This run uses the ASAP7 PDK with modified .lib files. The gates' delay, capacitance and power values were changed, so the results differ from those of the original ASAP7. The other PDK files (.lef, .gds, wire RC) are unchanged.

### src/rtl/imem_loader_if.sv
// Byte-stream load bus between a program source and the instruction-memory loader.
// Carries the load request, the byte stream handshake, the memory write port
// and the status outputs (core reset, busy, done, error, checksum).
//   master : program source / system side (drives start, len_words, byte stream)
//   slave  : imem_loader (drives byte_ready, write port and status)
interface imem_loader_if;

    logic        start;
    logic [15:0] len_words;
    logic        byte_valid;
    logic [7:0]  byte_data;
    logic        byte_ready;
    logic        wr_en;
    logic [31:0] wr_addr;
    logic [31:0] wr_data;
    logic        cpu_rst_n;
    logic        busy;
    logic        done;
    logic        error;
    logic [31:0] checksum;

    modport master (
        output start,
        output len_words,
        output byte_valid,
        output byte_data,
        input  byte_ready,
        input  wr_en,
        input  wr_addr,
        input  wr_data,
        input  cpu_rst_n,
        input  busy,
        input  done,
        input  error,
        input  checksum
    );

    modport slave (
        input  start,
        input  len_words,
        input  byte_valid,
        input  byte_data,
        output byte_ready,
        output wr_en,
        output wr_addr,
        output wr_data,
        output cpu_rst_n,
        output busy,
        output done,
        output error,
        output checksum
    );

endinterface

### src/rtl/imem_loader.sv
// Instruction-memory loader: receives a program as a little-endian byte stream,
// packs 4 bytes per word and writes the words to sequential word-aligned
// addresses starting at BASE_ADDR. Holds the core in reset while loading and
// keeps an XOR checksum of the words written in the current load.
// Ports:
//   clk  : system clock, rising edge
//   rst  : asynchronous active-high reset
//   bus  : imem_loader_if.slave (start/len_words request, byte stream
//          valid/ready, write port wr_en/wr_addr/wr_data, cpu_rst_n,
//          busy, done, error, checksum)
module imem_loader #(
    parameter int unsigned DEPTH_WORDS = 1024,
    parameter logic [31:0] BASE_ADDR   = 32'h0000_0000,
    parameter bit          BOOT_HOLD   = 1'b1
) (
    input  logic          clk,
    input  logic          rst,
    imem_loader_if.slave  bus
);

    localparam int unsigned LEN_W  = 16;
    localparam int unsigned DATA_W = 32;
    localparam int unsigned ADDR_W = 32;
    localparam int unsigned BYTE_W = 8;
    localparam int unsigned IDX_W  = 2;

    // Low address bits forced to zero so writes are always word-aligned.
    localparam logic [ADDR_W-1:0] BASE_ALIGNED = {BASE_ADDR[ADDR_W-1:2], 2'b00};

    typedef enum logic [1:0] {
        S_IDLE  = 2'd0,
        S_RECV  = 2'd1,
        S_WRITE = 2'd2,
        S_DONE  = 2'd3
    } state_t;

    state_t              r_state;
    logic [IDX_W-1:0]    r_byte_idx;
    logic [LEN_W-1:0]    r_words_left;
    logic [DATA_W-1:0]   r_word;

    logic                r_byte_ready;
    logic                r_wr_en;
    logic [ADDR_W-1:0]   r_wr_addr;
    logic [DATA_W-1:0]   r_wr_data;
    logic                r_cpu_rst_n;
    logic                r_busy;
    logic                r_done;
    logic                r_error;
    logic [DATA_W-1:0]   r_checksum;

    logic                w_xfer;
    logic                w_len_too_big;
    logic                w_len_zero;
    logic                w_last_byte;
    logic [DATA_W-1:0]   w_word_shifted;

    // byte_ready is only ever high in RECV, so this is the RECV transfer strobe.
    assign w_xfer         = bus.byte_valid & r_byte_ready;
    assign w_len_too_big  = 32'(bus.len_words) > 32'(DEPTH_WORDS);
    assign w_len_zero     = (bus.len_words == '0);
    assign w_last_byte    = (r_byte_idx == IDX_W'(3));
    // New byte enters at the top; after 4 shifts byte 0 sits in bits [7:0].
    assign w_word_shifted = {bus.byte_data, r_word[DATA_W-1:BYTE_W]};

    // Load sequencer with registered outputs.
    always_ff @(posedge clk or posedge rst) begin
        if (rst) begin
            r_state      <= S_IDLE;
            r_byte_idx   <= '0;
            r_words_left <= '0;
            r_word       <= '0;
            r_byte_ready <= 1'b0;
            r_wr_en      <= 1'b0;
            r_wr_addr    <= BASE_ALIGNED;
            r_wr_data    <= '0;
            r_cpu_rst_n  <= ~BOOT_HOLD;
            r_busy       <= 1'b0;
            r_done       <= 1'b0;
            r_error      <= 1'b0;
            r_checksum   <= '0;
        end else begin
            case (r_state)
                S_IDLE: begin
                    if (bus.start) begin
                        if (w_len_too_big) begin
                            r_error <= 1'b1;
                        end else if (w_len_zero) begin
                            r_error <= 1'b0;
                            r_done  <= 1'b1;
                            r_state <= S_DONE;
                        end else begin
                            r_error      <= 1'b0;
                            r_checksum   <= '0;
                            r_wr_addr    <= BASE_ALIGNED;
                            r_byte_idx   <= '0;
                            r_words_left <= bus.len_words;
                            r_cpu_rst_n  <= 1'b0;
                            r_busy       <= 1'b1;
                            r_byte_ready <= 1'b1;
                            r_state      <= S_RECV;
                        end
                    end
                end

                S_RECV: begin
                    if (w_xfer) begin
                        r_word     <= w_word_shifted;
                        r_byte_idx <= r_byte_idx + IDX_W'(1);
                        if (w_last_byte) begin
                            // Word complete: present it on the write port next cycle.
                            r_wr_data    <= w_word_shifted;
                            r_wr_en      <= 1'b1;
                            r_byte_ready <= 1'b0;
                            r_state      <= S_WRITE;
                        end
                    end
                end

                S_WRITE: begin
                    r_wr_en      <= 1'b0;
                    r_checksum   <= r_checksum ^ r_wr_data;
                    r_wr_addr    <= r_wr_addr + ADDR_W'(4);
                    r_words_left <= r_words_left - LEN_W'(1);
                    r_byte_idx   <= '0;
                    if (r_words_left == LEN_W'(1)) begin
                        r_done  <= 1'b1;
                        r_state <= S_DONE;
                    end else begin
                        r_byte_ready <= 1'b1;
                        r_state      <= S_RECV;
                    end
                end

                S_DONE: begin
                    r_done      <= 1'b0;
                    r_busy      <= 1'b0;
                    r_cpu_rst_n <= 1'b1;
                    r_state     <= S_IDLE;
                end

                default: begin
                    r_state <= S_IDLE;
                end
            endcase
        end
    end

    assign bus.byte_ready = r_byte_ready;
    assign bus.wr_en      = r_wr_en;
    assign bus.wr_addr    = r_wr_addr;
    assign bus.wr_data    = r_wr_data;
    assign bus.cpu_rst_n  = r_cpu_rst_n;
    assign bus.busy       = r_busy;
    assign bus.done       = r_done;
    assign bus.error      = r_error;
    assign bus.checksum   = r_checksum;

endmodule

### src/flat_wrapper.sv
// flat-port wrapper written by rule: the top's interface ports become plain ports
module imem_loader_flat 
#(
    parameter int unsigned DEPTH_WORDS = 1024,
    parameter logic [31:0] BASE_ADDR   = 32'h0000_0000,
    parameter bit          BOOT_HOLD   = 1'b1
)
  (clk, rst, bus_start, bus_len_words, bus_byte_valid, bus_byte_data, bus_byte_ready, bus_wr_en, bus_wr_addr, bus_wr_data, bus_cpu_rst_n, bus_busy, bus_done, bus_error, bus_checksum);
  imem_loader_if bus_i ();
  input  logic clk;
  input  logic rst;
  input wire logic [$bits(bus_i.start)-1:0] bus_start;
  input wire logic [$bits(bus_i.len_words)-1:0] bus_len_words;
  input wire logic [$bits(bus_i.byte_valid)-1:0] bus_byte_valid;
  input wire logic [$bits(bus_i.byte_data)-1:0] bus_byte_data;
  output wire logic [$bits(bus_i.byte_ready)-1:0] bus_byte_ready;
  output wire logic [$bits(bus_i.wr_en)-1:0] bus_wr_en;
  output wire logic [$bits(bus_i.wr_addr)-1:0] bus_wr_addr;
  output wire logic [$bits(bus_i.wr_data)-1:0] bus_wr_data;
  output wire logic [$bits(bus_i.cpu_rst_n)-1:0] bus_cpu_rst_n;
  output wire logic [$bits(bus_i.busy)-1:0] bus_busy;
  output wire logic [$bits(bus_i.done)-1:0] bus_done;
  output wire logic [$bits(bus_i.error)-1:0] bus_error;
  output wire logic [$bits(bus_i.checksum)-1:0] bus_checksum;
  assign bus_i.start = bus_start;
  assign bus_i.len_words = bus_len_words;
  assign bus_i.byte_valid = bus_byte_valid;
  assign bus_i.byte_data = bus_byte_data;
  assign bus_byte_ready = bus_i.byte_ready;
  assign bus_wr_en = bus_i.wr_en;
  assign bus_wr_addr = bus_i.wr_addr;
  assign bus_wr_data = bus_i.wr_data;
  assign bus_cpu_rst_n = bus_i.cpu_rst_n;
  assign bus_busy = bus_i.busy;
  assign bus_done = bus_i.done;
  assign bus_error = bus_i.error;
  assign bus_checksum = bus_i.checksum;
  imem_loader #(.DEPTH_WORDS(DEPTH_WORDS), .BASE_ADDR(BASE_ADDR), .BOOT_HOLD(BOOT_HOLD)) u_core (.clk(clk), .rst(rst), .bus(bus_i));
endmodule
### config.mk
export PLATFORM = asap7
export DESIGN_NAME = imem_loader_flat
export DESIGN_NICKNAME = d
export VERILOG_FILES = /design/src/rtl/imem_loader_if.sv /design/src/rtl/imem_loader.sv /design/src/flat_wrapper.sv
export SDC_FILE = /design/constraint.sdc
export NUM_CORES = 1
export LEC_CHECK = 0
export ABC_AREA = 1
export BUFFER_PORTS_ARGS = -buffer_cell BUFx2_ASAP7_75t_R
export CORE_ASPECT_RATIO = 0.6
export CORE_MARGIN = 2
export CORE_UTILIZATION = 35
export CORNER = TC
export DETAILED_ROUTE_END_ITERATION = 8
export GPL_TIMING_DRIVEN = 0
export HOLD_SLACK_MARGIN = 5.0
export PLACE_DENSITY = 0.58
export SYNTH_ARGS = -nofsm -noshare
export SYNTH_HDL_FRONTEND = slang
export SYNTH_SLANG_ARGS = --single-unit
export TC_NLDM_LIB_FILES = /design/modified/asap7sc7p5t_AO_RVT_TT_nldm_211120.lib /design/modified/asap7sc7p5t_INVBUF_RVT_TT_nldm_220122.lib /design/modified/asap7sc7p5t_OA_RVT_TT_nldm_211120.lib /design/modified/asap7sc7p5t_SIMPLE_RVT_TT_nldm_211120.lib /design/modified/asap7sc7p5t_SEQ_RVT_TT_nldm_220123.lib
export TNS_END_PERCENT = 30
### constraint.sdc
# times in ps, capacitances in fF
create_clock -name clk -period 260 [get_ports clk]
set_input_delay 13 -clock clk [delete_from_list [all_inputs] [get_ports clk]]
set_output_delay 13 -clock clk [all_outputs]
set_load 1 [all_outputs]
### asap7_excerpts/config.mk
# Excerpt of asap7/config.mk
# A value set with ?= is a default, which the design's own settings replace.
export DONT_USE_CELLS          = *x1p*_ASAP7* *xp*_ASAP7*
export DONT_USE_CELLS          += SDF* ICG*
export MIN_ROUTING_LAYER       ?= M2
export MIN_CLK_ROUTING_LAYER   ?= M4
export MAX_ROUTING_LAYER       ?= M7
### asap7_excerpts/tech.lef
# Excerpt of asap7/lef/asap7_tech_1x_201209.lef
LAYER M1
  TYPE ROUTING ;
  DIRECTION VERTICAL ;
  PITCH 0.036 ;
  WIDTH 0.018 ;
END M1
LAYER M2
  TYPE ROUTING ;
  DIRECTION HORIZONTAL ;
  WIDTH 0.018 ;
  PITCH 0.045 0.036 ;
END M2
LAYER M3
  TYPE ROUTING ;
  DIRECTION VERTICAL ;
  PITCH 0.036 ;
  WIDTH 0.018 ;
END M3
LAYER M4
  TYPE ROUTING ;
  DIRECTION HORIZONTAL ;
  PITCH 0.048 ;
  WIDTH 0.024 ;
END M4
LAYER M5
  TYPE ROUTING ;
  DIRECTION VERTICAL ;
  PITCH 0.048 ;
  WIDTH 0.024 ;
END M5
LAYER M6
  TYPE ROUTING ;
  DIRECTION HORIZONTAL ;
  PITCH 0.064 ;
  WIDTH 0.032 ;
END M6
LAYER M7
  TYPE ROUTING ;
  DIRECTION VERTICAL ;
  PITCH 0.064 ;
  WIDTH 0.032 ;
  TYPE ROUTING ;
  DIRECTION VERTICAL ;
END M7
# Excerpt of asap7/lef/asap7sc7p5t_28_R_1x_220121a.lef
SITE asap7sc7p5t
  CLASS CORE ;
  SIZE 0.054 BY 0.270 ;
END asap7sc7p5t
### asap7_excerpts/setRC.tcl
# Excerpt of asap7/setRC.tcl
# Resistance in kohm and capacitance in fF, per um of wire. Final timing uses extracted values instead.
set_layer_rc -layer M2 -resistance 4.62311E-02 -capacitance 1.84542E-01
set_layer_rc -layer M3 -resistance 3.63251E-02 -capacitance 1.53955E-01
set_layer_rc -layer M4 -resistance 2.03083E-02 -capacitance 1.89434E-01
set_layer_rc -layer M5 -resistance 1.93005E-02 -capacitance 1.71593E-01
set_layer_rc -layer M6 -resistance 1.18619E-02 -capacitance 1.76146E-01
set_layer_rc -layer M7 -resistance 1.25311E-02 -capacitance 1.47030E-01
set_wire_rc -signal -resistance 3.23151E-02 -capacitance 1.73323E-01
set_wire_rc -clock -resistance 5.13971E-02 -capacitance 1.44549E-01
### asap7_excerpts/modified/cells.lib
/* modified .lib (not the original values) */
/* Excerpt of the modified library that the flow read. Cells: for some kinds of gate, the type with
   the most instances after synthesis of run 1. It also covers part of the worst setup path after
   synthesis of run 1. Some of that path's arcs have their delay table, with only the index points
   near the path's slews and loads. Where several tables fit an arc's edges, the slowest sets its
   delay; tables that set no delay on this path are left out. Further tables are examples, with
   their first few index points only. All files have the units and conditions of the first. Other
   cells, attributes and tables are omitted. */
/* /design/modified/asap7sc7p5t_AO_RVT_TT_nldm_211120.lib (modified) */
library (asap7sc7p5t_AO_RVT_TT_nldm_211120) {
  delay_model : table_lookup;
  capacitive_load_unit (1,ff);
  leakage_power_unit : "1pW";
  time_unit : "1ps";
  voltage_unit : "1V";
  nom_voltage : 0.7;
  lu_table_template (delay_template_7x7_x1) {
    variable_1 : input_net_transition;
    variable_2 : total_output_net_capacitance;
  }
  power_lut_template (power_template_7x7_x1) {
    variable_1 : input_transition_time;
    variable_2 : total_output_net_capacitance;
  }
  cell (AO21x1_ASAP7_75t_R) {
    area : 0.08748;
    leakage_power () {
      value : 59.4532;
    }
    pin (Y) {
      direction : output;
      function : "(A1 * A2) + (B)";
      max_capacitance : 46.08;
      timing () {
        related_pin : "A1";
        timing_sense : positive_unate;
        timing_type : combinational;
        cell_rise (delay_template_7x7_x1) {
          index_1 ("5, 10, 20");
          index_2 ("0.72, 1.44, 2.88");
          values ( \
            "18.1748, 21.742, 28.2241", \
            "19.3824, 22.9479, 29.4241", \
            "21.6008, 25.17, 31.6593" \
          );
        }
      }
      internal_power () {
        related_pin : "B";
        when : "(!A1 * !A2)";
        rise_power (power_template_7x7_x1) {
          index_1 ("5, 10, 20");
          index_2 ("0.72, 1.44, 2.88");
          values ( \
            "0.068729, 0.0714857, 0.0737426", \
            "0.0659002, 0.0685012, 0.070841", \
            "0.0631285, 0.0653206, 0.0682734" \
          );
        }
      }
    }
    pin (A1) {
      direction : input;
      capacitance : 0.43926;
    }
    pin (A2) {
      direction : input;
      capacitance : 0.450316;
    }
    pin (B) {
      direction : input;
      capacitance : 0.450882;
    }
  }
}
/* /design/modified/asap7sc7p5t_INVBUF_RVT_TT_nldm_220122.lib (modified) */
library (asap7sc7p5t_INVBUF_RVT_TT_nldm_211120) {
  lu_table_template (delay_template_7x7_x1) {
    variable_1 : input_net_transition;
    variable_2 : total_output_net_capacitance;
  }
  cell (BUFx2_ASAP7_75t_R) {
    area : 0.0729;
    leakage_power () {
      value : 124.148;
    }
    pin (Y) {
      direction : output;
      function : "A";
      max_capacitance : 92.16;
      timing () {
        related_pin : "A";
        timing_sense : positive_unate;
        timing_type : combinational;
        cell_rise (delay_template_7x7_x1) {
          index_1 ("10, 20, 40");
          index_2 ("2.88, 5.76, 11.52");
          values ( \
            "18.6676, 23.84, 33.5063", \
            "21.4326, 26.4895, 36.1535", \
            "26.0736, 31.1832, 40.8886" \
          );
        }
      }
    }
    pin (A) {
      direction : input;
      capacitance : 0.45948;
    }
  }
  cell (INVx1_ASAP7_75t_R) {
    area : 0.04374;
    leakage_power () {
      value : 29.1605;
    }
    pin (Y) {
      direction : output;
      function : "!A";
      max_capacitance : 46.08;
      timing () {
        related_pin : "A";
        timing_sense : negative_unate;
        timing_type : combinational;
        cell_rise (delay_template_7x7_x1) {
          index_1 ("10, 20, 40, 80, 160");
          index_2 ("0.72, 1.44, 2.88, 5.76");
          values ( \
            "6.00256, 8.01497, 11.9459, 19.8292", \
            "7.99931, 10.5353, 14.6036, 22.3957", \
            "10.826, 14.282, 19.4829, 27.5737", \
            "14.5478, 19.4051, 26.7311, 37.4805", \
            "19.71, 26.4302, 36.6121, 51.5919" \
          );
        }
      }
    }
    pin (A) {
      direction : input;
      capacitance : 0.526939;
    }
  }
}
/* /design/modified/asap7sc7p5t_OA_RVT_TT_nldm_211120.lib (modified) */
library (asap7sc7p5t_OA_RVT_TT_nldm_211120) {
  lu_table_template (delay_template_7x7_x1) {
    variable_1 : input_net_transition;
    variable_2 : total_output_net_capacitance;
  }
  power_lut_template (power_template_7x7_x1) {
    variable_1 : input_transition_time;
    variable_2 : total_output_net_capacitance;
  }
  cell (OAI21x1_ASAP7_75t_R) {
    area : 0.11664;
    leakage_power () {
      value : 65.84;
    }
    pin (Y) {
      direction : output;
      function : "(!A1 * !A2) + (!B)";
      max_capacitance : 46.08;
      internal_power () {
        related_pin : "B";
        when : "(!A1 * A2)";
        rise_power (power_template_7x7_x1) {
          index_1 ("5, 10, 20");
          index_2 ("0.72, 1.44, 2.88");
          values ( \
            "0.244812, 0.247441, 0.251666", \
            "0.237681, 0.242443, 0.244174", \
            "0.234582, 0.235974, 0.241464" \
          );
        }
      }
    }
    pin (A1) {
      direction : input;
      capacitance : 0.867672;
    }
    pin (A2) {
      direction : input;
      capacitance : 0.742948;
    }
    pin (B) {
      direction : input;
      capacitance : 0.975538;
    }
  }
  cell (OAI22x1_ASAP7_75t_R) {
    area : 0.1458;
    pin (Y) {
      direction : output;
      function : "(!A1 * !A2) + (!B1 * !B2)";
      max_capacitance : 46.08;
      timing () {
        related_pin : "B2";
        timing_sense : negative_unate;
        timing_type : combinational;
        when : "(A1 * A2 * !B1)";
        cell_rise (delay_template_7x7_x1) {
          index_1 ("10, 20, 40");
          index_2 ("0.72, 1.44, 2.88");
          values ( \
            "10.3602, 12.5515, 16.8699", \
            "12.8518, 15.0592, 19.3353", \
            "16.7268, 19.5581, 24.453" \
          );
        }
      }
    }
    pin (A1) {
      direction : input;
      capacitance : 0.834811;
    }
    pin (A2) {
      direction : input;
      capacitance : 0.942396;
    }
    pin (B1) {
      direction : input;
      capacitance : 0.763423;
    }
    pin (B2) {
      direction : input;
      capacitance : 0.874996;
    }
  }
}
/* /design/modified/asap7sc7p5t_SIMPLE_RVT_TT_nldm_211120.lib (modified) */
library (asap7sc7p5t_SIMPLE_RVT_TT_nldm_211120) {
  lu_table_template (delay_template_7x7_x1) {
    variable_1 : input_net_transition;
    variable_2 : total_output_net_capacitance;
  }
  cell (AND2x2_ASAP7_75t_R) {
    area : 0.08748;
    leakage_power () {
      value : 148.288;
    }
    pin (Y) {
      direction : output;
      function : "(A * B)";
      max_capacitance : 92.16;
      timing () {
        related_pin : "A";
        timing_sense : positive_unate;
        timing_type : combinational;
        cell_rise (delay_template_7x7_x1) {
          index_1 ("5, 10");
          index_2 ("1.44, 2.88");
          values ( \
            "18.6405, 22.0778", \
            "19.8025, 23.2294" \
          );
        }
      }
    }
    pin (A) {
      direction : input;
      capacitance : 0.434993;
    }
    pin (B) {
      direction : input;
      capacitance : 0.47369;
    }
  }
  cell (NAND2x1_ASAP7_75t_R) {
    area : 0.08748;
    leakage_power () {
      value : 48.3548;
    }
    pin (Y) {
      direction : output;
      function : "(!A) + (!B)";
      max_capacitance : 46.08;
      timing () {
        related_pin : "B";
        timing_sense : negative_unate;
        timing_type : combinational;
        cell_fall (delay_template_7x7_x1) {
          index_1 ("5, 10, 20");
          index_2 ("0.72, 1.44");
          values ( \
            "5.93529, 7.88039", \
            "7.41079, 9.3498", \
            "9.29638, 11.929" \
          );
        }
      }
    }
    pin (A) {
      direction : input;
      capacitance : 0.831754;
    }
    pin (B) {
      direction : input;
      capacitance : 0.831878;
    }
  }
  cell (NOR2x1_ASAP7_75t_R) {
    area : 0.08748;
    leakage_power () {
      value : 45.9552;
    }
    pin (Y) {
      direction : output;
      function : "(!A * !B)";
      max_capacitance : 46.08;
      timing () {
        related_pin : "A";
        timing_sense : negative_unate;
        timing_type : combinational;
        cell_rise (delay_template_7x7_x1) {
          index_1 ("5, 10");
          index_2 ("0.72, 1.44, 2.88");
          values ( \
            "7.21701, 9.39869, 13.6966", \
            "8.38622, 10.5851, 14.9054" \
          );
        }
      }
    }
    pin (A) {
      direction : input;
      capacitance : 0.690938;
    }
    pin (B) {
      direction : input;
      capacitance : 0.701854;
    }
  }
  cell (OR4x1_ASAP7_75t_R) {
    area : 0.10206;
    leakage_power () {
      value : 75.5029;
    }
    pin (Y) {
      direction : output;
      function : "(A) + (B) + (C) + (D)";
      max_capacitance : 46.08;
      timing () {
        related_pin : "A";
        timing_sense : positive_unate;
        timing_type : combinational;
        cell_rise (delay_template_7x7_x1) {
          index_1 ("5, 10, 20");
          index_2 ("0.72, 1.44, 2.88");
          values ( \
            "9.85244, 12.0904, 16.3412", \
            "11.0897, 13.3171, 17.5718", \
            "13.2176, 15.4463, 19.7066" \
          );
        }
      }
    }
    pin (A) {
      direction : input;
      capacitance : 0.447131;
    }
    pin (B) {
      direction : input;
      capacitance : 0.413891;
    }
    pin (C) {
      direction : input;
      capacitance : 0.410833;
    }
    pin (D) {
      direction : input;
      capacitance : 0.425424;
    }
  }
  cell (TIEHIx1_ASAP7_75t_R) {
    area : 0.04374;
    leakage_power () {
      value : 0.385807;
    }
    pin (H) {
      direction : output;
      function : "1";
    }
  }
  cell (XOR2x2_ASAP7_75t_R) {
    area : 0.16038;
    leakage_power () {
      value : 208.187;
    }
    pin (Y) {
      direction : output;
      function : "(A * !B) + (!A * B)";
      max_capacitance : 92.16;
      timing () {
        related_pin : "A";
        timing_sense : positive_unate;
        timing_type : combinational;
        when : "!B";
        cell_rise (delay_template_7x7_x1) {
          index_1 ("5, 10, 20");
          index_2 ("1.44, 2.88, 5.76");
          values ( \
            "22.1734, 25.9339, 32.3788", \
            "23.3346, 27.0925, 33.5373", \
            "25.4876, 29.2281, 35.6504" \
          );
        }
      }
    }
    pin (A) {
      direction : input;
      capacitance : 0.810337;
    }
    pin (B) {
      direction : input;
      capacitance : 0.855387;
    }
  }
}
/* /design/modified/asap7sc7p5t_SEQ_RVT_TT_nldm_220123.lib (modified) */
library (asap7sc7p5t_SEQ_RVT_TT_nldm_220123) {
  lu_table_template (delay_template_7x7) {
    variable_1 : input_net_transition;
    variable_2 : total_output_net_capacitance;
  }
  power_lut_template (passive_power_template_7x1) {
    variable_1 : input_transition_time;
  }
  cell (DFFASRHQNx1_ASAP7_75t_R) {
    area : 0.37908;
    leakage_power () {
      value : 147.163;
    }
    pin (QN) {
      direction : output;
      function : "IQN";
      max_capacitance : 46.08;
      timing () {
        related_pin : "CLK";
        timing_sense : non_unate;
        timing_type : rising_edge;
        cell_fall (delay_template_7x7) {
          index_1 ("5, 10, 20");
          index_2 ("2.88, 5.76");
          values ( \
            "81.3315, 97.5808", \
            "83.4239, 99.6731", \
            "87.4905, 103.743" \
          );
        }
      }
    }
    pin (CLK) {
      direction : input;
      capacitance : 0.41198;
      internal_power () {
        when : "(!D * !RESETN * !SETN * !QN)";
        rise_power (passive_power_template_7x1) {
          index_1 ("5, 10");
          values ( \
            "0.178899, 0.176952" \
          );
        }
      }
    }
    pin (D) {
      direction : input;
      capacitance : 0.499894;
    }
    pin (RESETN) {
      direction : input;
      capacitance : 0.658413;
    }
    pin (SETN) {
      direction : input;
      capacitance : 0.960711;
    }
    ff (IQN,IQNN) {
      clear : "!SETN";
      clocked_on : "CLK";
      next_state : "!D";
      preset : "!RESETN";
    }
  }
}
The following results are with the modified .lib, not the original.
The excerpt's cells in the synthesized netlist of run 1
{ "synth_cell_usage": {"columns": ["lib_cell", "n", "total_area_um2"], "rows": [
  ["INVx1", 187, 8.179],
  ["DFFASRHQNx1", 144, 54.588],
  ["OAI21x1", 122, 14.230],
  ["AO21x1", 109, 9.535],
  ["NOR2x1", 109, 9.535],
  ["NAND2x1", 63, 5.511],
  ["BUFx2", 23, 1.677],
  ["OR4x1", 19, 1.939],
  ["OAI22x1", 17, 2.479],
  ["XOR2x2", 13, 2.085],
  ["AND2x2", 10, 0.875],
  ["TIEHIx1", 1, 0.044],
  ["types not in the excerpt (17)", 89, 12.320],
  ["all cells", 906, 122.997]
]} }

Cell delays on the worst setup path before layout of run 1
Ideal clock, no wire load.
{ "synth_path_start": {"kind": "reg-to-reg", "launch_clock_arrival_ps": 0.0} }
{ "synth_path_arcs": {"columns": ["lib_cell", "pins", "edge_in_out", "input_slew_ps", "fanout", "load_cap_fF", "cell_delay_ps"], "rows": [
  ["DFFASRHQNx1", "CLK to QN", "rise to fall", 0.0, 5, 3.77, 84.3],
  ["INVx1", "A to Y", "fall to rise", 53.0, 2, 1.53, 16.3],
  ["NAND2x1", "B to Y", "rise to fall", 18.8, 2, 0.90, 9.7],
  ["BUFx2", "A to Y", "fall to fall", 11.0, 10, 4.63, 22.5],
  ["INVx1", "A to Y", "fall to rise", 16.8, 7, 4.86, 19.1],
  ["BUFx2", "A to Y", "rise to rise", 31.2, 10, 9.49, 35.4],
  ["OAI21x1", "B to Y", "rise to fall", 38.0, 1, 0.86, 12.4],
  ["OAI22x1", "B2 to Y", "fall to rise", 13.8, 1, 0.50, 10.6]
]} }
{ "synth_path_end": {"arrival_ps": 210.3, "t_required_ps": 226.1, "setup_slack_ps": 15.8} }

The following results are with the modified .lib, not the original.
==> flow_metrics.env, run 1 <==
export IMPL_worst_pin_slew_ps=112
export IMPL_avgRoutedWirePerCell_um=2.13
export IMPL_initial_core_util=0.356
export IMPL_dr_first_iter_drc_count=179
export IMPL_nFillCells=1742
export IMPL_overflow=0
export IMPL_clkTransAtPathRegs_ps=10
export IMPL_tns_ps=0
export IMPL_finalWeightedCongestion=0.568
export IMPL_r2r_end="u_core.bus.wr_addr[31]$_DFFE_PP0P_"
export IMPL_wl_m3_um=1300
export IMPL_max_cap_violations=0
export IMPL_hp_class="in2reg"
export IMPL_post_place_ws_ps=-26.2
export IMPL_fin_util=0.455
export IMPL_cp_start_kind="flip-flop"
export IMPL_std_cell_rows=53
export IMPL_io_pins=130
export IMPL_relSlewSlack=0.649
export IMPL_endpoint_kind="flip-flop"
export IMPL_diodes=0
export IMPL_wl_m4_um=233
export IMPL_areaGrowthSynthToFinish_pct=27.9
export IMPL_routed_wl_um=3000
export IMPL_insertion_delay_ps=66
export IMPL_rsz0062_at_grt="false"
export IMPL_drv_slew=0
export IMPL_fmax_mhz=3960
export IMPL_cts_buffers=17
export IMPL_grt_util_all_layers=0.0694
export IMPL_multi_input_area_um2=55.9
export IMPL_grt_max_degree=67
export IMPL_syn_area_um2=123
export IMPL_reg2reg_slack_ps=8
export IMPL_grt_pass1_vias=8108
export IMPL_worstHoldStart="bus_len_words[10]"
export IMPL_holdWs_ps=7.12
export IMPL_leakage_uw=0.0802
export IMPL_die_h_um=18.5
export IMPL_final_nets=1314
export IMPL_cellPowerDensity_nw_per_um2=18700
export IMPL_postSynthCellCount=906
export IMPL_cp_required_ps=296
export IMPL_fin_ws_ps=7.63
export IMPL_antenna_left=0
export IMPL_cts_tree="done"
export IMPL_dp_hpwl_um=2240
export IMPL_seq_area_um2=54.6
export IMPL_yosysSeqAreaShare=0.444
export IMPL_m2Wirelength_um=1380
export IMPL_vias=9231
export IMPL_die_area_um2=522
export IMPL_die_w_um=28.2
export IMPL_port_buffer_count=127
export IMPL_drc=0
export IMPL_coreArea_um2=345
export IMPL_grt_first_pass_wirelength_um=4590
export IMPL_worstHoldEndpoint="u_core.r_state[1]$_DFFE_PP0P_"
export IMPL_htreeDepth=4
export IMPL_synth_cell_types=29
export IMPL_dr_pass1_iters=4
export IMPL_clockBufferDepth=2
export IMPL_fin_crit_sh=0.971
export IMPL_finalCriticalPeriod_ps=252
export IMPL_rr_worst_depth=8
export IMPL_path_class="reg2reg"
export IMPL_hold_depth=7
export IMPL_drive_above_1_share=0.264
export IMPL_ys_warn_count=1
export IMPL_skew_ps=9.71
export IMPL_crit_path_max_fanout=5
export IMPL_reg2reg_from="u_core.bus.wr_addr[4]$_DFFE_PP0P_"
export IMPL_ys_seq_elements=144
export IMPL_vias_per_cell=6.57
export IMPL_clock_sinks=144
export IMPL_cts_root_buf="BUFx8"
export IMPL_cp_data_arrival_time_ps=288
export IMPL_status="completed"
export IMPL_hold_viol_final=0
export IMPL_ir_drop_uv=6020
export IMPL_syn_avg_cell_area_um2=0.136
export IMPL_setup_viol_count_final=0
## cell usage after synthesis (all sizes together)
library cell	count	area [um^2]
NAND2	66	5.95
XOR2	13	2.08
OR2	2	0.175
AO21	109	9.54
BUF	38	4.39
NAND3	5	0.802
OA21	19	1.94
NOR3	25	4.01
OAI21	122	14.2
TIEHI	1	0.0437
OR4	19	1.94
AOI21	6	0.700
OA22	1	0.146
XNOR2	1	0.160
OAI22	17	2.48
INV	187	8.18
NOR2	111	9.83
TIELO	1	0.0437
OR3	6	0.525
AND2	12	1.17
DFFASRHQN	144	54.6
AND3	1	0.0875
## sequential cells by signal, summed over array words and instances (netlist names)
register               flops
u_core.r_word             24
u_core.bus.wr_data        32
u_core.bus.busy            1
u_core.bus.cpu_rst_n       1
u_core.bus.wr_en           1
u_core.bus.wr_addr        30
u_core.bus.error           1
u_core.r_byte_idx          2
u_core.bus.checksum       32
u_core.bus.done            1
u_core.r_words_left       16
u_core.bus.byte_ready      1
u_core.r_state             2
## critical path, stage by stage, from the launching register on
cell and delay [ps]:
DFFASRHQNx1 85, OR4x1 42, NOR2x1 19, NAND2x1 22, INVx1 18, NAND2x1 15, NAND2x1 11, INVx1 7
OAI21x1 8
## cell type report
type | instances | area share
Clock inverter | 7 | 0.00408
Inverter | 187 | 0.0522
Multi-Input combinational cell | 535 | 0.355
Tap cell | 106 | 0.0197
Clock buffer | 25 | 0.0469
Sequential cell | 144 | 0.347
Timing Repair Buffer | 217 | 0.106
Tie cell | 146 | 0.0406
Buffer | 38 | 0.0285
## per-stage QoR
step	instance area (um^2)	total power, uW	instances
after floorplan	129	1500	1050
after global routing	157	3070	1405
after detailed placement	142	1840	1285
after CTS	155	2910	1386
after global placement	142	1830	1283
final	157	2940	1405
## cells in the final DEF, fill, tap and decap left out, drive strengths merged, types with 2 or more instances in the layout
| master | Yosys | routed |
|---|---|---|
| OAI22 | 17 | 17 |
| OA21 | 19 | 19 |
| BUF | 38 | 280 |
| AO21 | 109 | 109 |
| INV | 187 | 194 |
| AOI21 | 6 | 6 |
| NAND3 | 5 | 5 |
| DFFASRHQN | 144 | 144 |
| TIELO | 1 | 2 |
| OR3 | 6 | 6 |
| XOR2 | 13 | 13 |
| OR2 | 2 | 2 |
| NAND2 | 66 | 66 |
| OAI21 | 122 | 122 |
| TIEHI | 1 | 144 |
| NOR3 | 25 | 25 |
| OR4 | 19 | 19 |
| NOR2 | 111 | 111 |
| AND2 | 12 | 12 |
## worst max-delay path by stage
stage	from	endpoint	slack (ps)	cells past startpoint
floorplan	u_core.r_state[1]$_DFFE_PP0P_	u_core.bus.wr_addr[21]$_DFFE_PP0P_	16	7
global placement	rst	u_core.bus.checksum[1]$_DFFE_PP0P_	-97	2
detailed placement	u_core.r_state[1]$_DFFE_PP0P_	u_core.bus.wr_addr[21]$_DFFE_PP0P_	-26	7
CTS	u_core.r_state[1]$_DFFE_PP0P_	u_core.bus.wr_addr[21]$_DFFE_PP0P_	1	8
global route	u_core.bus.wr_addr[13]$_DFFE_PP0P_	u_core.bus.wr_addr[31]$_DFFE_PP0P_	0.2	8
finish	u_core.bus.wr_addr[4]$_DFFE_PP0P_	u_core.bus.wr_addr[31]$_DFFE_PP0P_	8	8
## power breakdown
group	internal (uW)	leakage, uW	switching (uW)
clock	730	0.0110	286
sequential	582	0.0118	163
combinational	564	0.0574	613
total	1880	0.0802	1060
## metal layers
layer | vias up | share of wire | track usage
M1 | 3483 | - | -
M2 | 5170 | 0.46 | 0.181
M3 | 475 | 0.43 | 0.122
M4 | 103 | 0.078 | 0.0224
M5 | 0 | 0.027 | 0.0162
M6 | 0 | 0 | 0
M7 | - | 0 | 0
## kinds of logic (layout without fill, tap and decap cells)
| family | after synthesis | in the layout | share of synthesized area |
|---|---|---|---|
| AOI/OAI and AO/OA | 274 | 274 | 0.236 |
| xor gates and xnor gates | 14 | 14 | 0.0183 |
| buffers and inverters | 225 | 474 | 0.102 |
| DFF | 144 | 144 | 0.444 |
| other | 2 | 146 | 0.000711 |
| and+or+nand+nor | 247 | 247 | 0.199 |
## what timing repair did
| item | in CTS | in global routing |
|---|---|---|
| setup buffers | 2 | 19 |
| hold buffers | 67 | 0 |
| gates cloned | 0 | 0 |
| setup endpoints to repair | 119 | 100 |
| hold endpoints to repair | 178 | 0 |
| pin swaps | 0 | 2 |
| gates resized for setup | 1 | 6 |
No activity file was read; power rests on OpenSTA's default activity.
==> run 2, diff against run 1 <==
==> constraint.sdc (replaced) <==
# times in ps, capacitances in fF
create_clock -name clk -period 270 [get_ports clk]
set_input_delay 13.5 -clock clk [delete_from_list [all_inputs] [get_ports clk]]
set_output_delay 13.5 -clock clk [all_outputs]
set_load 1 [all_outputs]
The following results are with the modified .lib, not the original.
==> run 2 against run 1 <==
  * Setup slack better by 4.8 ps
  * Worst hold slack gained 0.86 ps
  * Critical path depth is the same
  * First-iteration DRC count up 8.9%
  * Clock skew down 0.42 ps
  * Flip-flop and latch count unchanged
  * Via count down 1.2%
  * Wire length down 0.10%
  * Final area is 0.53% lower
  * Total power is 4.0% lower
  * Critical path type unchanged
  * Critical endpoint is now u_core.bus.checksum[26]$_DFFE_PP0P_
  * Largest power group unchanged
==> flow_metrics.env, run 2 (same netlist as run 1, synthesis figures left out) <==
export IMPL_status="completed"
export IMPL_holdWs_ps=7.98
export IMPL_path_cells="BUFx3 > INVx1 > NAND2x1 > BUFx2 > BUFx2 > AO21x1 > AO21x1 > OAI21x1"
export IMPL_clkTransAtPathRegs_ps=10
export IMPL_worst_pin_slew_ps=94.9
export IMPL_finalCriticalPeriod_ps=258
export IMPL_hp_class="in2reg"
export IMPL_nFillCells=1741
export IMPL_antenna_left=0
export IMPL_grt_pass1_vias=8104
export IMPL_cts_root_buf="BUFx8"
export IMPL_rsz0062_at_grt="false"
export IMPL_insertion_delay_ps=65
export IMPL_clockBufferDepth=2
export IMPL_seq_area_um2=54.6
export IMPL_initial_core_util=0.356
export IMPL_die_area_um2=522
export IMPL_port_buffer_count=127
export IMPL_fin_crit_sh=0.954
export IMPL_final_cells=1396
export IMPL_p_total_uw=2820
export IMPL_avgRoutedWirePerCell_um=2.14
export IMPL_setup_viol_count_final=0
export IMPL_grt_first_pass_wirelength_um=4590
export IMPL_path_class="reg2reg"
export IMPL_grt_max_degree=67
export IMPL_fmax_mhz=3880
export IMPL_cellPowerDensity_nw_per_um2=18000
export IMPL_final_nets=1305
export IMPL_die_h_um=18.5
export IMPL_overflow=0
export IMPL_std_cell_rows=53
export IMPL_die_w_um=28.2
export IMPL_drv_slew=0
export IMPL_areaGrowthSynthToFinish_pct=27.2
export IMPL_ir_drop_uv=5810
export IMPL_cts_buffers=17
export IMPL_leakage_uw=0.0791
export IMPL_vias_per_cell=6.53
export IMPL_stdcell_area_um2=156
export IMPL_drive_above_1_share=0.258
export IMPL_placed_cell_area_um2=142
export IMPL_cp_data_arrival_time_ps=296
export IMPL_grt_util_all_layers=0.0695
export IMPL_htreeDepth=4
export IMPL_dr_first_iter_drc_count=195
export IMPL_slowest_stage="DFFASRHQNx1"
export IMPL_max_cap_violations=0
export IMPL_cp_start_kind="flip-flop"
export IMPL_clock_sinks=144
export IMPL_layout_common_cells="214 x BUFx2, 186 x INVx1, 144 x DFFASRHQNx1, 144 x TIEHIx1, 122 x OAI21x1"
export IMPL_cts_tree="done"
export IMPL_layout_commonest_cell="BUFx2"
export IMPL_crit_path_max_fanout=10
export IMPL_tns_ps=0
export IMPL_cp_required_ps=308
export IMPL_max_stage_delay_ps=64
export IMPL_dr_pass1_iters=4
export IMPL_coreArea_um2=345
export IMPL_io_pins=130
export IMPL_skew_ps=9.29
export IMPL_vias=9116
export IMPL_hold_viol_final=0
export IMPL_relSlewSlack=0.703
export IMPL_finalWeightedCongestion=0.568
export IMPL_endpoint_kind="flip-flop"
export IMPL_diodes=0
export IMPL_drc=0
export IMPL_routed_wl_um=2990
export IMPL_dp_cells=1285
export IMPL_dp_hpwl_um=2240
export IMPL_multi_input_area_um2=55.8
## run 2: path summary, 6_finish.rpt
path | start | endpoint | slack (ps) | cells past startpoint
setup / recovery | u_core.r_state[1]$_DFFE_PP0P_ | u_core.bus.checksum[26]$_DFFE_PP0P_ | 12 | 8
hold / removal | bus_len_words[10] | u_core.r_state[1]$_DFFE_PP0P_ | 8 | 7
setup reg to reg | u_core.r_state[1]$_DFFE_PP0P_ | u_core.bus.checksum[26]$_DFFE_PP0P_ | 12 | 8
hold reg to reg | u_core.r_words_left[11]$_DFFE_PP0P_ | u_core.r_words_left[11]$_DFFE_PP0P_ | 61 | 1
max in group asynchronous | rst | u_core.bus.wr_data[23]$_DFFE_PP0P_ | 205 | 7
min in group asynchronous | rst | u_core.bus.wr_addr[6]$_DFFE_PP0P_ | 13 | 7
## run 2: repair_timing
action / CTS / global route
setup endpoints to repair: 89 / 21
setup buffers: 2 / 10
pin swaps: 0 / 2
hold endpoints to repair: 178 / 0
resized for setup: 0 / 4
cloned: 0 / 0
hold buffers: 67 / 0
## run 2: area by class of cell
cell class | instances | area share
multi-input combinational | 535 | 0.357
sequential | 144 | 0.349
timing repair buffer | 208 | 0.102
inverter | 187 | 0.0525
clock buffer | 25 | 0.0472
tie | 146 | 0.0408
buffer | 38 | 0.0283
tap | 106 | 0.0198
clock inverter | 7 | 0.00410
## run 2: critical path: cells and delay by family, from the launching register on
| kind | cells | cell delay, ps |
|---|---|---|
| AND/OR/NAND/NOR | 1 | 9 |
| flip-flops | 1 | 64 |
| buffers and inverters | 4 | 90 |
| AO/OA/AOI/OAI | 3 | 60 |
## run 2: power breakdown
| part | switching (uW) | internal, uW | leakage, uW |
|---|---|---|---|
| combinational | 586 | 536 | 0.0563 |
| clock | 275 | 703 | 0.0110 |
| sequential | 160 | 561 | 0.0118 |
## run 2: per-stage QoR
step / util / setup WS, ps
2_1_floorplan: - / 25.8
3_5_place_dp: 0.412 / -16.2
4_1_cts: 0.450 / 2.92
5_1_grt: 0.453 / 2.69
3_3_place_gp: 0.410 / -87.4
6_report: 0.453 / 12.5
## run 2: layer usage
metal | vias to the layer above | global-route usage | wire length, um | share of wire
M1 | 3465 | - | - | -
M2 | 5085 | 0.181 | 1360 | 0.46
M3 | 462 | 0.121 | 1290 | 0.43
M4 | 104 | 0.0226 | 249 | 0.083
M5 | 0 | 0.0167 | 88 | 0.029
M6 | 0 | 0 | 0 | 0
M7 | - | 0 | 0 | 0
==> run 3, diff against run 2 <==
--- a/config.mk
+++ b/config.mk
@@ -9,12 +9,12 @@
 export BUFFER_PORTS_ARGS = -buffer_cell BUFx2_ASAP7_75t_R
 export CORE_ASPECT_RATIO = 0.6
 export CORE_MARGIN = 2
-export CORE_UTILIZATION = 35
+export CORE_UTILIZATION = 50
 export CORNER = TC
 export DETAILED_ROUTE_END_ITERATION = 8
 export GPL_TIMING_DRIVEN = 0
 export HOLD_SLACK_MARGIN = 5.0
-export PLACE_DENSITY = 0.58
+export PLACE_DENSITY = 0.75
 export SYNTH_ARGS = -nofsm -noshare
 export SYNTH_HDL_FRONTEND = slang
 export SYNTH_SLANG_ARGS = --single-unit
The following results are with the modified .lib, not the original.
==> run 3 against run 2 <==
  * Largest power group unchanged
  * Critical endpoint is now u_core.r_words_left[10]$_DFFE_PP0P_
  * Fmax fell by 2.1%
  * Count of clock-buffer cells in the layout did not move
  * Global-route usage rose by 1.8 points
==> flow_metrics.env, run 3 (same netlist as run 1, synthesis figures left out) <==
export IMPL_status="completed"
export IMPL_cts_root_buf="BUFx4"
export IMPL_layout_common_cells="232 x BUFx2, 186 x INVx1, 144 x DFFASRHQNx1, 144 x TIEHIx1, 122 x OAI21x1"
export IMPL_routed_wl_um=2830
export IMPL_die_w_um=24.2
export IMPL_reg2reg_from="u_core.r_words_left[2]$_DFFE_PP0P_"
export IMPL_io_pins=130
export IMPL_setup_viol_count_final=0
export IMPL_port_buffer_count=127
export IMPL_fin_ws_ps=6.82
export IMPL_fin_crit_sh=0.975
export IMPL_grt_pass1_vias=8459
export IMPL_startpoint="u_core.r_words_left[2]$_DFFE_PP0P_"
export IMPL_avgRoutedWirePerCell_um=2.04
export IMPL_cp_num_buf_inv=1
export IMPL_max_stage_delay_ps=90
export IMPL_overflow=0
export IMPL_cp_required_ps=314
export IMPL_finalWeightedCongestion=0.558
export IMPL_coreArea_um2=240
export IMPL_hp_class="in2reg"
export IMPL_cp_start_kind="flip-flop"
export IMPL_die_area_um2=392
export IMPL_drive_above_1_share=0.264
export IMPL_diodes=0
export IMPL_slowest_stage="DFFASRHQNx1"
export IMPL_post_place_ws_ps=-7.59
export IMPL_fin_util=0.646
export IMPL_insertion_delay_ps=67
export IMPL_ir_drop_uv=6320
export IMPL_dr_first_iter_drc_count=201
export IMPL_hold_viol_final=0
export IMPL_max_cap_violations=0
export IMPL_fmax_mhz=3800
export IMPL_path_cells="NAND2x1 > NOR2x1 > NAND2x2 > NOR3x1 > NOR2x1 > NOR2x1 > OAI21x1 > INVx1 > OAI21x1"
export IMPL_std_cell_rows=44
export IMPL_grt_util_all_layers=0.0874
export IMPL_areaGrowthSynthToFinish_pct=26.0
export IMPL_drc=0
export IMPL_die_h_um=16.1
export IMPL_leakage_uw=0.0768
export IMPL_drv_slew=0
export IMPL_grt_max_degree=71
export IMPL_cts_tree="done"
export IMPL_htreeDepth=4
export IMPL_dp_hpwl_um=2120
export IMPL_stdcell_area_um2=155
export IMPL_p_total_uw=2640
export IMPL_cpMostUsedCell="NOR2x1"
export IMPL_cp_data_arrival_time_ps=307
export IMPL_relSlewSlack=0.665
export IMPL_nFillCells=1261
export IMPL_skew_ps=3.74
export IMPL_cellPowerDensity_nw_per_um2=17100
export IMPL_cts_buffers=17
export IMPL_path_class="reg2reg"
export IMPL_endpoint_kind="flip-flop"
export IMPL_dr_pass1_iters=3
export IMPL_clockBufferDepth=2
export IMPL_initial_core_util=0.513
export IMPL_crit_path_max_fanout=6
export IMPL_rsz0062_at_grt="false"
export IMPL_clkTransAtPathRegs_ps=13
export IMPL_cp_top_family="simple AND/OR/NAND/NOR gates"
export IMPL_layout_commonest_cell="BUFx2"
export IMPL_worst_pin_slew_ps=107
export IMPL_tns_ps=0
export IMPL_placed_cell_area_um2=142
export IMPL_antenna_left=0
export IMPL_vias_per_cell=6.80
export IMPL_vias=9440
export IMPL_worstHoldStart="bus_byte_data[7]"
export IMPL_finalCriticalPeriod_ps=263
export IMPL_grt_first_pass_wirelength_um=4420
export IMPL_clock_sinks=144
export IMPL_final_nets=1316
## run 3: cell count changes in the layout (fill, tap and decap cells not counted), moves of 2 or more
cell     delta
BUFx3       -5
BUFx2      +18
BUFx16f    -16
BUFx10     +14
BUFx24      +2
## run 3: cell type report
cell class	count	area, um^2	area share
Clock inverter	7	0.598	0.00386
Inverter	187	8.21	0.0530
Tap cell	88	2.57	0.0166
Tie cell	146	6.39	0.0412
Sequential cell	144	54.6	0.352
Clock buffer	25	5.86	0.0378
Multi-Input combinational cell	535	55.8	0.360
Timing Repair Buffer	219	16.6	0.107
Buffer	38	4.40	0.0284
## run 3: per-stage QoR
stage	cells	hold slack (ps)
after floorplan	1050	13.5
after global placement	1265	29.4
after detailed placement	1267	10.5
after CTS	1381	5.21
after global routing	1389	5.02
final	1389	8.02
## run 3: metal layers
metal,GRT usage,wire length (um),up-vias
M1,-,-,3487
M2,0.217,1110,5180
M3,0.156,1250,677
M4,0.0355,391,96
M5,0.0214,83,0
M6,0,0,0
M7,0,0,-
## run 3: what timing repair did
action	in CTS	in global routing
pin swaps	0	1
cloned	0	0
hold endpoints to repair	130	2
gates resized for setup	0	1
setup buffers	2	6
hold buffers	80	2
endpoints found under the setup margin	5	9
## run 3: worst register-to-register path: stages (launching register included)
cell and delay, ps:
DFFASRHQNx1 90, NAND2x1 32, NOR2x1 30, NAND2x2 30, NOR3x1 16, NOR2x1 10, NOR2x1 9, OAI21x1 9
INVx1 7, OAI21x1 8
## run 3: power breakdown
part	switching (uW)	internal, uW
sequential	159	560
combinational	588	536
clock	241	560
## run 3: final timing paths
path / to / slack [ps] / cells after the start
worst max-delay path: u_core.r_words_left[10]$_DFFE_PP0P_ / 7 / 9
worst min-delay path: u_core.bus.wr_data[31]$_DFFE_PP0P_ / 8 / 5
worst max register to register: u_core.r_words_left[10]$_DFFE_PP0P_ / 7 / 9
worst min register to register: u_core.r_words_left[11]$_DFFE_PP0P_ / 62 / 1
max in group asynchronous: u_core.bus.checksum[4]$_DFFE_PP0P_ / 134 / 9
min in group asynchronous: u_core.bus.wr_addr[29]$_DFFE_PP0P_ / 15 / 7
